==> src/rtl/uart8_rx_fifo.sv <==
// uart8_rx_fifo: receive-side byte buffer downstream of the 8-bit UART receiver.
// Converts the receiver's level-style done/data into one push per byte and
// presents the buffered bytes on a first-word-fall-through valid/ready port.
// Optional build macro: UART8_RX_FIFO_STATS_EN enables the rx_err rising-edge
// counter on err_count; without it err_count is tied to zero.
module uart8_rx_fifo #(
  parameter int unsigned DEPTH_LOG2 = 4
) (
  input  logic                  clk,
  input  logic                  rst,
  input  logic                  rx_done,
  input  logic                  rx_err,
  input  logic [7:0]            rx_data,
  output logic [7:0]            rd_data,
  output logic                  rd_valid,
  input  logic                  rd_ready,
  output logic [DEPTH_LOG2:0]   level,
  output logic                  overflow,
  input  logic                  clr_ovf,
  output logic [7:0]            err_count
);

  localparam int unsigned AW    = DEPTH_LOG2;
  localparam int unsigned CW    = DEPTH_LOG2 + 1;
  localparam int unsigned DEPTH = 1 << DEPTH_LOG2;
  localparam int unsigned DW    = 8;

  logic [DW-1:0] mem [DEPTH];
  logic [AW-1:0] rd_ptr;
  logic [AW-1:0] wr_ptr;
  logic [AW-1:0] rd_ptr_nx;
  logic [CW-1:0] count_nx;
  logic          done_q;
  logic          push_req;
  logic          full;
  logic          pop;
  logic          push_ok;
  logic          drop;
  logic          bypass;

  // Push/pop decisions and next occupancy; bypass means the byte being
  // written this cycle becomes the head of the FIFO.
  always_comb begin
    push_req  = rx_done & ~done_q;
    full      = (level == CW'(DEPTH));
    pop       = rd_valid & rd_ready;
    push_ok   = push_req & (~full | pop);
    drop      = push_req & full & ~pop;
    rd_ptr_nx = pop ? (rd_ptr + AW'(1)) : rd_ptr;
    count_nx  = level;
    if (push_ok && !pop) begin
      count_nx = level + CW'(1);
    end else if (pop && !push_ok) begin
      count_nx = level - CW'(1);
    end
    bypass    = push_ok & (level == CW'(pop));
  end

  // Storage array write; pointers are reset elsewhere so contents need no reset.
  always_ff @(posedge clk) begin
    if (!rst && push_ok) begin
      mem[wr_ptr] <= rx_data;
    end
  end

  // Edge detect, pointers, occupancy, registered head byte and sticky overflow.
  always_ff @(posedge clk) begin
    if (rst) begin
      done_q   <= 1'b1;
      rd_ptr   <= '0;
      wr_ptr   <= '0;
      level    <= '0;
      rd_valid <= 1'b0;
      rd_data  <= 8'h00;
      overflow <= 1'b0;
    end else begin
      done_q   <= rx_done;
      rd_ptr   <= rd_ptr_nx;
      level    <= count_nx;
      rd_valid <= (count_nx != '0);
      if (push_ok) begin
        wr_ptr <= wr_ptr + AW'(1);
      end
      if (bypass) begin
        rd_data <= rx_data;
      end else if (count_nx != '0) begin
        rd_data <= mem[rd_ptr_nx];
      end
      if (drop) begin
        overflow <= 1'b1;
      end else if (clr_ovf) begin
        overflow <= 1'b0;
      end
    end
  end

`ifdef UART8_RX_FIFO_STATS_EN
  logic err_q;

  // Count rx_err rising edges, saturating at 8'hFF.
  always_ff @(posedge clk) begin
    if (rst) begin
      err_q     <= 1'b1;
      err_count <= 8'h00;
    end else begin
      err_q <= rx_err;
      if (rx_err && !err_q && (err_count != 8'hFF)) begin
        err_count <= err_count + 8'd1;
      end
    end
  end
`else
  logic unused_rx_err;

  // Statistics disabled: the error input has no effect.
  assign unused_rx_err = rx_err;
  assign err_count     = 8'h00;
`endif

endmodule

==> config.mk <==
export PLATFORM = ihp-sg13g2
export DESIGN_NAME = uart8_rx_fifo
export DESIGN_NICKNAME = d
export VERILOG_FILES = /design/src/rtl/uart8_rx_fifo.sv
export SDC_FILE = /design/constraint.sdc
export NUM_CORES = 1
export LEC_CHECK = 0
export ABC_CLOCK_PERIOD_IN_PS = 2800
export BUFFER_PORTS_ARGS = -buffer_cell sg13g2_buf_2
export CAP_MARGIN = 20
export CORE_ASPECT_RATIO = 0.7
export CORE_MARGIN = 25
export CORE_UTILIZATION = 40
export CTS_CLUSTER_DIAMETER = 200
export CTS_CLUSTER_SIZE = 7
export DETAILED_ROUTE_END_ITERATION = 7
export SETUP_SLACK_MARGIN = 0.3
export SLEW_MARGIN = 15
export SYNTH_ARGS = -nofsm -noshare
export SYNTH_HDL_FRONTEND = slang
export SYNTH_SLANG_ARGS = --single-unit
==> constraint.sdc <==
create_clock -name clk -period 2.8 [get_ports clk]
set_input_delay 0.42 -clock clk [delete_from_list [all_inputs] [get_ports clk]]
set_output_delay 0.42 -clock clk [all_outputs]
set_load 0.02 [all_outputs]
=== Word-level counts from Yosys, hierarchy flattened ===
Memory sizes are Yosys's and may differ from the RTL's.
Cells that the tools add are included.

* Bits in registers: 24
* Bits in writable memories: 128
* Output and inout bits: 23
* Word-level logic and storage cells: 42
* Memories: 1

* $add $sub $neg: 4
* Equality and inequality tests: 2
* Mux-type cells: 9
* Bitwise gates (word level): 10
* Reductions and logical operators: 9

{| class="wikitable"
|+ Memories
! name !! depth !! bits a word !! rd ports !! clocked after memory_dff !! wr ports !! RTL line !! text
|-
| mem || 16 || 8 || 1 || 0 || 1 || 28 || <nowiki>logic [DW-1:0] mem [DEPTH];</nowiki>
|}

{| class="wikitable"
|+ Operators by type and width
! operator !! count
|-
| two-way mux 8 bit || 2
|-
| two-way mux 5 bit || 2
|-
| adder 4 x 1 -> 4 bit (second input constant) || 2
|-
| bitwise AND 1 bit || 6
|-
| adder 5 x 1 -> 5 bit (second input constant) || 1
|-
| equality test 5 x 1 -> 1 bit || 1
|-
| equality test 5 bit (second input constant) || 1
|-
| nonzero test 5 bit || 1
|-
| subtractor 5 x 1 -> 5 bit (second input constant) || 1
|-
| two-way mux 1 bit || 4
|-
| two-way mux 4 bit || 1
|-
| nonzero test 2 bit || 2
|-
| logical AND 1 bit || 3
|-
| logical NOT 1 bit || 3
|-
| inverter 1 bit || 3
|-
| OR 1 bit || 1
|}

=== Logic depth before layout (Yosys ltp) ===
Gate-level depths: netlist (run 1).

* Word-level depth: 11
* Gate-level depth with buffers: 11

=== Least setup slack after synthesis (run 1) ===
Ideal clock, no wire load.

* Path kind: input port to flip-flop
* Start point: input port rd_ready
* End point: register rd_data[2]
* Library setup time: 0.128 ns
* Arrival: 1.400 ns
* Path slack: 1.272 ns
* Stages: 9
* Path buffers: 2
* Cells stage by stage: nand4_1 buf_8 xor2_1 buf_8 mux2_1 a22oi_1 nor4_1 a21oi_1 o21ai_1

* Word-level cells in the longest chain between the ends: 9

{| class="wikitable"
|+ RTL lines
! element !! RTL line !! text
|-
| from (decl) || 16 || <nowiki>input logic rd_ready,</nowiki>
|-
| bitwise AND 1 bit * || 46 || <nowiki>pop = rd_valid & rd_ready;</nowiki>
|-
| OR 1 bit || 47 || <nowiki>push_ok = push_req & (~full | pop);</nowiki>
|-
| bitwise AND 1 bit || 47 ||
|-
| logical NOT 1 bit || 53 || <nowiki>end else if (pop && !push_ok) begin</nowiki>
|-
| logical AND 1 bit || 53 ||
|-
| two-way mux 5 bit || 53 ||
|-
| two-way mux 5 bit || 51 || <nowiki>if (push_ok && !pop) begin</nowiki>
|-
| nonzero test 5 bit || 86 || <nowiki>end else if (count_nx != '0) begin</nowiki>
|-
| nonzero test 2 bit (no line) || - ||
|-
| to (signal assigned) || 85 || <nowiki>rd_data <= rx_data;</nowiki>
|-
| to (signal assigned) || 87 || <nowiki>rd_data <= mem[rd_ptr_nx];</nowiki>
|-
| to (decl) || 14 || <nowiki>output logic [7:0] rd_data,</nowiki>
|}

Every way passes the cells marked *; elsewhere a longest branch is shown, timed or not. The select of a mux whose other input is x is not followed.
A chain may end at the register's enable or synchronous reset.

=== Final worst setup path (run 1) ===
* Start point: register rd_ptr[1]
* End point: register rd_data[4]

* Word-level cells in the longest chain between the ends: 5

{| class="wikitable"
|+ RTL lines
! element !! RTL line !! text
|-
| from (decl) || 29 || <nowiki>logic [AW-1:0] rd_ptr;</nowiki>
|-
| from (signal assigned) || 78 || <nowiki>rd_ptr <= rd_ptr_nx;</nowiki>
|-
| adder 4 x 1 -> 4 bit || 49 || <nowiki>rd_ptr_nx = pop ? (rd_ptr + AW'(1)) : rd_ptr;</nowiki>
|-
| two-way mux 4 bit * || 49 ||
|-
| memory read (16 x 8 bit) * || - ||
|-
| two-way mux 8 bit * || 86 ||
|-
| two-way mux 8 bit * || 84 || <nowiki>if (bypass) begin</nowiki>
|}

Marked as above.

==> flow_metrics.env, run 1 <==
export IMPL_cts_tree="built"
export IMPL_cp_slowest_cell="dfrbpq_1"
export IMPL_initial_core_util_pct=40.6
export IMPL_cts_root_buf="buf_8"
export IMPL_num_vias=6262
export IMPL_avgSynthCellArea_um2=18.6
export IMPL_seq_power_share_pct=48.6
export IMPL_cts_hold_buffers=0
export IMPL_drc_errors=0
export IMPL_final_util_pct=47.1
export IMPL_io_pins=37
export IMPL_nets=1066
export IMPL_dr_wl_metal4_um=486
export IMPL_p_per_area_nw_per_um2=368
export IMPL_crit_arrival_ns=2.23
export IMPL_crit_buf_inv=5
export IMPL_skew_ns=0.00957
export IMPL_grt_overflow=0
export IMPL_cp_start_kind="register"
export IMPL_drt_antenna_violating_nets=0
export IMPL_grtUsageTotal_pct=6.63
export IMPL_clock_sinks=152
export IMPL_gp_congestion=0.491
export IMPL_fmax_mhz=502
export IMPL_worstPathMaxFanout=8
export IMPL_clkPwrFrac_pct=37.6
export IMPL_antenna_cells=0
export IMPL_cp_cell_sequence="buf_1 -> buf_1 -> buf_1 -> buf_1 -> buf_1 -> nand2b_1 -> o21ai_1 -> nand3_1 -> o21ai_1 -> a21oi_1 -> a21oi_1 -> o21ai_1"
export IMPL_fin_crit_sh_pct=71.1
export IMPL_synth_cell_types=39
export IMPL_syn2layout_area_growth_pct=16.1
export IMPL_drv_cap=0
export IMPL_report_final_slew_viol_count=0
export IMPL_synth_seq_cells=152
export IMPL_syn_area_um2=15400
export IMPL_min_path_type="input pin to register"
export IMPL_most_common_layout_cells="mux2_1 (153), dfrbpq_1 (152), tiehi (152), a21oi_1 (85), buf_1 (82)"
export IMPL_drt_pass1_iterations=6
export IMPL_grt_max_degree=17
export IMPL_drv_fanout=1
export IMPL_ctsResizeCount=0
export IMPL_reg2reg_slack_ns=0.81
export IMPL_fin_tns_setup_ns=0
export IMPL_viasPerCell=5.92
export IMPL_setup_violations=0
export IMPL_fp_dieH_um=214
export IMPL_combPwrFrac_pct=13.8
export IMPL_synth_cells=828
export IMPL_die_x_um=285
export IMPL_ys_flop_type="dfrbpq_1"
export IMPL_wire_per_inst_um=29.0
export IMPL_insertion_delay_ns=0.37
export IMPL_crit_top_cell="buf_1"
export IMPL_cts_clk_slew_worst_paths_ns=0.03
export IMPL_final_common_cell="mux2_1"
export IMPL_antenna_found_initial=0
export IMPL_grt_first_pass_wirelength_mm=46.3
export IMPL_rsz0062_at_grt="no"
export IMPL_wl_metal2_mm=14.6
export IMPL_ir_drop_mv=6.33
export IMPL_crit_family="buffers and inverters"
export IMPL_dr_wl_metal3_mm=15.6
export IMPL_grt_pass1_vias=6587
export IMPL_outcome="finished with violations"
export IMPL_path_class="register to register"
export IMPL_h_tree_depth=5
export IMPL_coreArea_um2=38000
export IMPL_num_rows=43
export IMPL_numCtsBuffers=49
export IMPL_postCtsSetupBuffers=0
export IMPL_relSlewSlack_pct=75.0
export IMPL_p_sw_share_pct=21.5
export IMPL_worst_pin_slew_ns=0.626
export IMPL_layout_drive_gt1_share_pct=8.88
export IMPL_ys_warn_count=1
export IMPL_port_buffers=27
export IMPL_ys_seq_area_share_pct=48.3
export IMPL_cp_end_kind="register"
export IMPL_p_leak_nw=1360
export IMPL_die_area_um2=61000
export IMPL_p_int_w=0.00517
export IMPL_n_tap_cell=0
export IMPL_finalPower_w=0.00658
export IMPL_clockBufferDepth=3
export IMPL_drt_initial_drc_count=315
export IMPL_finalHoldViolations=0
export IMPL_critical_path_required_ns=3.04
export IMPL_switching_power_w=0.00141
export IMPL_totalWireLength_mm=30.7
export IMPL_post_route_min_period_ns=1.99
export IMPL_max_stage_delay_ns=0.24
export IMPL_violations="max-fanout violations"
export IMPL_dp_hpwl_mm=23.1
-- metrics by stage --
step                      setup WS [ns]  cell area (um2)  hold WS (ns)  cells
after floorplan                    1.27            16600         0.297    986
after global placement            0.726            16300         0.296   1001
after detailed placement          0.651            16300         0.291   1001
after CTS                         0.796            17900         0.183   1058
after global routing              0.647            17900         0.188   1058
final                             0.808            17900         0.218   1058
-- sequential cells by signal, indices dropped and copies added, names as in the netlist --
| name | count |
|---|---|
| rd_valid | 1 |
| wr_ptr | 4 |
| done_q | 1 |
| level | 5 |
| rd_data | 8 |
| overflow | 1 |
| rd_ptr | 4 |
| mem | 128 |
-- cells in the mapped netlist, types with 2 or more instances --
library cell	instances	area share [%]
mux2_1	153	18
dfrbpq_1	152	48
a21oi_1	85	5.0
nor2_1	54	2.5
o21ai_1	50	2.9
and2_1	35	2.1
a22oi_1	33	2.3
buf_1	32	1.5
nand2b_1	32	1.9
buf_2	30	1.8
nand2_1	28	1.3
nand3_1	16	0.94
buf_4	15	1.4
nor3_1	15	0.88
nor2b_1	11	0.65
buf_8	10	1.5
inv_1	8	0.28
mux2_2	8	1.0
xnor2_1	8	0.75
dlygate4sd2_1	7	0.66
nor4_1	7	0.49
nand4_1	6	0.42
xor2_1	6	0.57
a221oi_1	3	0.28
and3_1	3	0.25
mux4_1	3	0.74
nand2_2	2	0.14
nand2b_2	2	0.19
nor2_2	2	0.14
nor3_2	2	0.21
or2_1	2	0.12
-- worst paths after layout --
check,cells after the start,from,endpoint
worst max-delay path,12,rd_ptr[1],rd_data[4]
worst min-delay path,2,rst,wr_ptr[2]
worst max register to register,12,rd_ptr[1],rd_data[4]
worst min register to register,2,rd_data[6],rd_data[6]
-- logic make-up (layout without fill, tap and decap cells) --
kind of cell,Yosys count,in the layout,share of synthesized area [%]
simple gates,223,223,12.8
compound gates,171,171,10.6
mux,164,164,19.8
flops,152,152,48.3
buf+inv,102,174,7.16
xor+xnor,14,14,1.32
other cells,2,160,0.0942
-- per-layer routing --
metal / track usage (%) / share of wire (%) / up-vias
Metal4: 0 / 1.6 / 0
Metal5: 0 / 0 / -
Metal2: 14.1 / 48 / 2878
Metal3: 12.5 / 51 / 77
Metal1: - / - / 3307
-- area by class of cell --
type,count,area [um2]
sequential,152,7450
inverter,8,43.5
timing repair buffer,109,840
clock buffer,49,1500
fill,2183,20100
tie,160,1160
multi-input combinational,572,6850
clock inverter,8,43.5
-- power groups by stage --
stage                     Sequential (W)  Combinational (W)  Clock, W
after floorplan                  0.00323           0.000643         0
after global placement           0.00322           0.000881         0
after detailed placement         0.00322           0.000896         0
after CTS                        0.00320           0.000900   0.00249
after global routing             0.00321            0.00100   0.00260
final                            0.00320           0.000909   0.00248
Note: power is estimated with default switching activity, not from simulation.
==> inputs of run 2 (changes only) <==
Settings changed: ABC_CLOCK_PERIOD_IN_PS 2800 to 1600.
Clock period 2.8 ns to 1.6 ns, I/O delays scaled along.
==> run 2 against run 1 <==
  * The run still ends with max-fanout violations unresolved
  * Total power increased by 86%
  * Largest cell class unchanged
  * Sequential share of layout area is 3.5 points lower
  * Largest power group unchanged
  * Sequential cell count is the same
==> flow_metrics.env, run 2 (synthesis results as in run 1) <==
export IMPL_grt_pass1_vias=7058
export IMPL_port_buffers=27
export IMPL_max_stage_delay_ns=0.19
export IMPL_finalHoldViolations=0
export IMPL_top_regs="mem: 128 flops, rd_data: 8 flops, level: 5 flops"
export IMPL_worstPathMaxFanout=8
export IMPL_reg2reg_slack_ns=0.07
export IMPL_report_final_slew_viol_count=0
export IMPL_drt_initial_drc_count=340
export IMPL_cts_root_buf="buf_8"
export IMPL_clockBufferDepth=3
export IMPL_most_common_layout_cells="mux2_1 (152), tiehi (152), dfrbpq_1 (148), buf_1 (105), a21oi_1 (75)"
export IMPL_initial_core_util_pct=40.6
export IMPL_insertion_delay_ns=0.37
export IMPL_grt_max_degree=17
export IMPL_dpl_instance_area_um2=17000
export IMPL_totalWireLength_mm=32.8
export IMPL_violations="max-fanout violations"
export IMPL_die_area_um2=61000
export IMPL_min_path_type="input pin to register"
export IMPL_use_metal3_pct=13.3
export IMPL_num_vias=6653
export IMPL_gp_congestion=0.492
export IMPL_drv_cap=0
export IMPL_path_class="register to register"
export IMPL_h_tree_depth=5
export IMPL_grt_first_pass_wirelength_mm=49.6
export IMPL_largest_reg_flops=128
export IMPL_relSlewSlack_pct=87.8
export IMPL_cp_end_kind="register"
export IMPL_critical_path_required_ns=1.84
export IMPL_fp_dieH_um=214
export IMPL_numCtsBuffers=49
export IMPL_p_per_area_nw_per_um2=627
export IMPL_design_area_um2=19500
export IMPL_layout_drive_gt1_share_pct=18.6
export IMPL_grtUsageTotal_pct=7.10
export IMPL_crit_arrival_ns=1.77
export IMPL_clock_sinks=152
export IMPL_grtUsagemetal2_pct=15.3
export IMPL_drt_pass1_iterations=5
export IMPL_syn2layout_area_growth_pct=26.8
export IMPL_drc_errors=0
export IMPL_ir_drop_mv=8.18
export IMPL_largest_register="mem"
export IMPL_grt_overflow=0
export IMPL_skew_ns=0.00614
export IMPL_drv_fanout=1
export IMPL_crit_top_cell="buf_1"
export IMPL_cts_clk_slew_worst_paths_ns=0.03
export IMPL_coreArea_um2=38000
export IMPL_drt_antenna_violating_nets=0
export IMPL_antenna_cells=0
export IMPL_rsz0062_at_grt="yes"
export IMPL_cp_cell_sequence="buf_2 -> and2_2 -> buf_1 -> o21ai_1 -> nor3_2 -> nand2b_2 -> buf_1 -> nand2b_1 -> buf_8 -> mux2_1"
export IMPL_fin_crit_sh_pct=95.4
export IMPL_io_pins=37
export IMPL_die_x_um=285
export IMPL_antenna_found_initial=0
export IMPL_globalRoute_busiestLayer="Metal2"
export IMPL_dp_hpwl_mm=23.7
export IMPL_finalPower_w=0.0123
export IMPL_outcome="finished with violations"
export IMPL_final_util_pct=51.4
export IMPL_setup_violations=0
export IMPL_worst_pin_slew_ns=0.305
export IMPL_setup_ws_ns=0.0737
export IMPL_post_place_ws_ns=-0.0840
export IMPL_p_leak_nw=1300
export IMPL_fin_tns_setup_ns=0
export IMPL_wire_per_inst_um=28.2
export IMPL_num_rows=43
export IMPL_post_route_min_period_ns=1.53
export IMPL_grtUsagemetal4_pct=0
export IMPL_n_tap_cell=0
export IMPL_cp_slowest_cell="dfrbpq_2"
export IMPL_cp_start_kind="register"
export IMPL_fillCellCount=2064
export IMPL_cts_tree="built"
export IMPL_nets=1169
export IMPL_fmax_mhz=655
export IMPL_viasPerCell=5.73
run 2: changes by cell type in the layout (fill, tap and decap cells not counted), sizes merged:
cell | before | now
buf | 158 | 262
run 2: cell type report:
cell class / count / area (um2) / share of cell area [%]
Tie cell: 160 / 1160 / 5.94
Sequential cell: 152 / 7450 / 38.1
Clock buffer: 50 / 1510 / 7.73
Inverter: 8 / 43.5 / 0.223
Clock inverter: 8 / 43.5 / 0.223
Multi-Input combinational cell: 572 / 7050 / 36.1
Timing Repair Buffer: 212 / 2280 / 11.7
run 2: power by group:
part	switching [W]	internal, W
clock network	0.00137	0.00298
registers	0.000101	0.00548
logic	0.00125	0.00107
total	0.00272	0.00953
run 2: path summary, 6_finish.rpt:
check              from         end  depth (start not counted)
max            rd_valid   mem[0][2]                         10
min                 rst   wr_ptr[0]                          2
max reg2reg    rd_valid   mem[0][2]                         10
min reg2reg  mem[15][1]  mem[15][1]                          1
run 2: stage by stage:
step / hold slack, ns / std cells
CTS: 0.0278 / 1139
global placement: 0.308 / 1040
detailed placement: 0.307 / 1040
floorplan: 0.297 / 986
finish: 0.0622 / 1162
global route: 0.0330 / 1162
run 2: timing repair:
item	CTS	global route
endpoints found under the hold margin	0	0
endpoints found under the setup margin	136	144
cloned	0	0
hold buffers	0	0
gates resized for setup	49	28
setup buffers	41	23
pin swaps	28	23
run 2: critical path, delay by kind of cell, from the launching register on:
family                 cells  cell delay [ns]
flip-flops                 1             0.19
multiplexers               1             0.14
buffers and inverters      4             0.40
AND/OR/NAND/NOR            4             0.55
AO/OA/AOI/OAI              1             0.12
run 2: routing by layer:
layer | vias to the layer above | routed length, um | share of wire, %
Metal1 | 3513 | - | -
Metal2 | 3022 | 15500 | 47
Metal3 | 118 | 16700 | 51
Metal4 | 0 | 673 | 2.1
Metal5 | - | 0 | 0
==> inputs of run 3 (changes only) <==
==> constraint.sdc (replaced) <==
create_clock -name clk -period 1.6 [get_ports clk]
set_input_delay 0.16 -clock clk [delete_from_list [all_inputs] [get_ports clk]]
set_output_delay 0.16 -clock clk [all_outputs]
set_load 0.02 [all_outputs]
==> run 3 against run 2 <==
  * The run still ends with max-fanout violations unresolved
  * Setup slack improved by 0.039 ns
  * Clock-buffer cell count fell by 1
  * Critical path depth rose by 1
  * Total power shrank 1.8%
  * Maximum frequency is 2.6% higher
  * Hold slack got worse by 0.033 ns
  * Global-route usage down 0.44 points
  * Utilization down 0.91 points
  * Clock power is essentially flat
  * Largest cell class unchanged
  * Highest routed layer is now Metal5
==> flow_metrics.env, run 3 (synthesis results as in run 1) <==
export IMPL_cp_start_kind="register"
export IMPL_wire_per_inst_um=27.6
export IMPL_switching_power_w=0.00267
export IMPL_clockBufferDepth=3
export IMPL_cp_cell_sequence="buf_8 -> nand4_1 -> buf_4 -> xor2_1 -> buf_8 -> mux2_1 -> a22oi_1 -> nor4_2 -> buf_2 -> a21oi_1 -> o21ai_1"
export IMPL_violations="max-fanout violations"
export IMPL_relSlewSlack_pct=86.4
export IMPL_globalRoute_busiestLayer="Metal2"
export IMPL_p_leak_nw=1300
export IMPL_gp_congestion=0.485
export IMPL_initial_core_util_pct=40.6
export IMPL_finalPower_w=0.0120
export IMPL_worstPathMaxFanout=7
export IMPL_drv_cap=0
export IMPL_use_metal3_pct=12.7
export IMPL_worst_pin_slew_ns=0.342
export IMPL_num_vias=6446
export IMPL_clkPwrFrac_pct=36.1
export IMPL_top_regs="mem: 128 flops, rd_data: 8 flops, level: 5 flops"
export IMPL_antenna_found_initial=0
export IMPL_crit_top_cell="buf_8"
export IMPL_hold_path_startpoint="clr_ovf"
export IMPL_grt_pass1_vias=6846
export IMPL_combPwrFrac_pct=17.5
export IMPL_grt_first_pass_wirelength_mm=46.5
export IMPL_crit_buf_inv=4
export IMPL_most_common_layout_cells="mux2_1 (153), tiehi (152), dfrbpq_1 (146), a21oi_1 (75), buf_1 (71)"
export IMPL_cts_clk_slew_worst_paths_ns=0.03
export IMPL_final_common_cell="mux2_1"
export IMPL_grt_overflow=0
export IMPL_cts_root_buf="buf_8"
export IMPL_fin_crit_sh_pct=93.0
export IMPL_numCtsBuffers=49
export IMPL_largest_register="mem"
export IMPL_grt_max_degree=17
export IMPL_fp_dieH_um=214
export IMPL_p_int_w=0.00937
export IMPL_p_per_area_nw_per_um2=627
export IMPL_nets=1135
export IMPL_wl_metal2_mm=14.4
export IMPL_drv_fanout=1
export IMPL_path_class="register to register"
export IMPL_largest_reg_flops=128
export IMPL_max_stage_delay_ns=0.20
export IMPL_timing_rr_start="rd_valid"
export IMPL_insertion_delay_ns=0.37
export IMPL_skew_ns=0.00648
export IMPL_port_buffers=27
export IMPL_die_area_um2=61000
export IMPL_crit_arrival_ns=1.74
export IMPL_final_util_pct=50.5
export IMPL_finalNonFillerCells=1127
export IMPL_antenna_cells=0
export IMPL_dp_hpwl_mm=22.9
export IMPL_layout_drive_gt1_share_pct=18.5
export IMPL_crit_family="buffers and inverters"
export IMPL_whs_ns=0.0287
export IMPL_clock_sinks=152
export IMPL_syn2layout_area_growth_pct=24.5
export IMPL_h_tree_depth=5
export IMPL_outcome="finished with violations"
export IMPL_grtUsagemetal2_pct=13.9
export IMPL_drt_initial_drc_count=266
export IMPL_dpl_instance_area_um2=16700
export IMPL_coreArea_um2=38000
export IMPL_die_x_um=285
export IMPL_critical_path_required_ns=1.85
export IMPL_totalWireLength_mm=31.1
export IMPL_grtUsagemetal4_pct=0.129
export IMPL_setup_violations=0
export IMPL_rsz0062_at_grt="yes"
export IMPL_cp_slowest_cell="dfrbpq_2"
export IMPL_dr_wl_metal3_mm=15.8
export IMPL_post_route_min_period_ns=1.49
export IMPL_n_tap_cell=0
export IMPL_grtUsageTotal_pct=6.66
export IMPL_ir_drop_mv=12.4
export IMPL_cp_end_kind="register"
export IMPL_io_pins=37
export IMPL_crit_start="rd_valid"
export IMPL_finalHoldViolations=0
export IMPL_dp_cells=1027
export IMPL_num_rows=43
export IMPL_report_final_slew_viol_count=0
export IMPL_drt_pass1_iterations=4
export IMPL_viasPerCell=5.72
export IMPL_p_sw_share_pct=22.2
export IMPL_drc_errors=0
export IMPL_fmax_mhz=672
export IMPL_design_area_um2=19200
export IMPL_drt_antenna_violating_nets=0
export IMPL_seq_power_share_pct=46.4
export IMPL_cts_tree="built"
export IMPL_min_path_type="input pin to register"
export IMPL_dr_wl_metal4_um=805
[run 3: changes by cell type in the layout (fill, tap and decap cells not counted), moves of 2 or more]
cell           delta
buf_1            -34
nor3_1            +2
nor2_2            -3
nor2_1            +3
dfrbpq_1          -2
dlygate4sd3_1     +6
buf_8             -9
nor3_2            -2
dfrbpq_2          +2
[run 3: worst min-delay path: stages]
cell,delay [ns]
buf_2,0.05
inv_1,0.03
a22oi_1,0.08
nor2_1,0.04
[run 3: area by class of cell]
| class | count | area [um2] |
|---|---|---|
| fillers | 2115 | 18800 |
| flip-flops and latches | 152 | 7460 |
| multi-input cells | 572 | 7040 |
| repair buffers | 178 | 1950 |
| clock buffers | 49 | 1500 |
| tie cells | 160 | 1160 |
| inverters | 8 | 45.4 |
| clock inverters | 8 | 43.5 |
[run 3: metal layers]
| metal | share of wire [%] | vias up |
|---|---|---|
| Metal5 | 0.14 | - |
| Metal4 | 2.6 | 4 |
| Metal2 | 46 | 2875 |
| Metal3 | 51 | 122 |
| Metal1 | - | 3445 |
[run 3: timing repair]
action	CTS	global route
resized for setup	66	22
cloned	0	0
hold buffers	6	0
setup endpoints to repair	137	137
pin swaps	29	13
hold endpoints to repair	6	0
setup buffers	31	6
[run 3: path summary, 6_finish.rpt]
path	cells after the start	end	slack (ns)
hold / removal	4	overflow	0.03
setup reg to reg	11	rd_data[3]	0.11
hold reg to reg	2	rd_data[6]	0.31
setup / recovery	11	rd_data[3]	0.11
[run 3: stage by stage]
stage	worst slack (ns)	setup TNS, ns
3_5_place_dp	-0.0798	-1.31
2_1_floorplan	0.248	0
4_1_cts	0.119	0
6_report	0.113	0
3_3_place_gp	-0.0529	-0.879
5_1_grt	0.0201	0
[run 3: power by group through the flow]
stage          clock network [W]  registers [W]  logic [W]
2_1_floorplan                  0        0.00565    0.00113
5_1_grt                  0.00454        0.00560    0.00229
3_3_place_gp                   0        0.00562    0.00177
3_5_place_dp                   0        0.00562    0.00178
6_report                 0.00434        0.00558    0.00211
4_1_cts                  0.00436        0.00558    0.00199
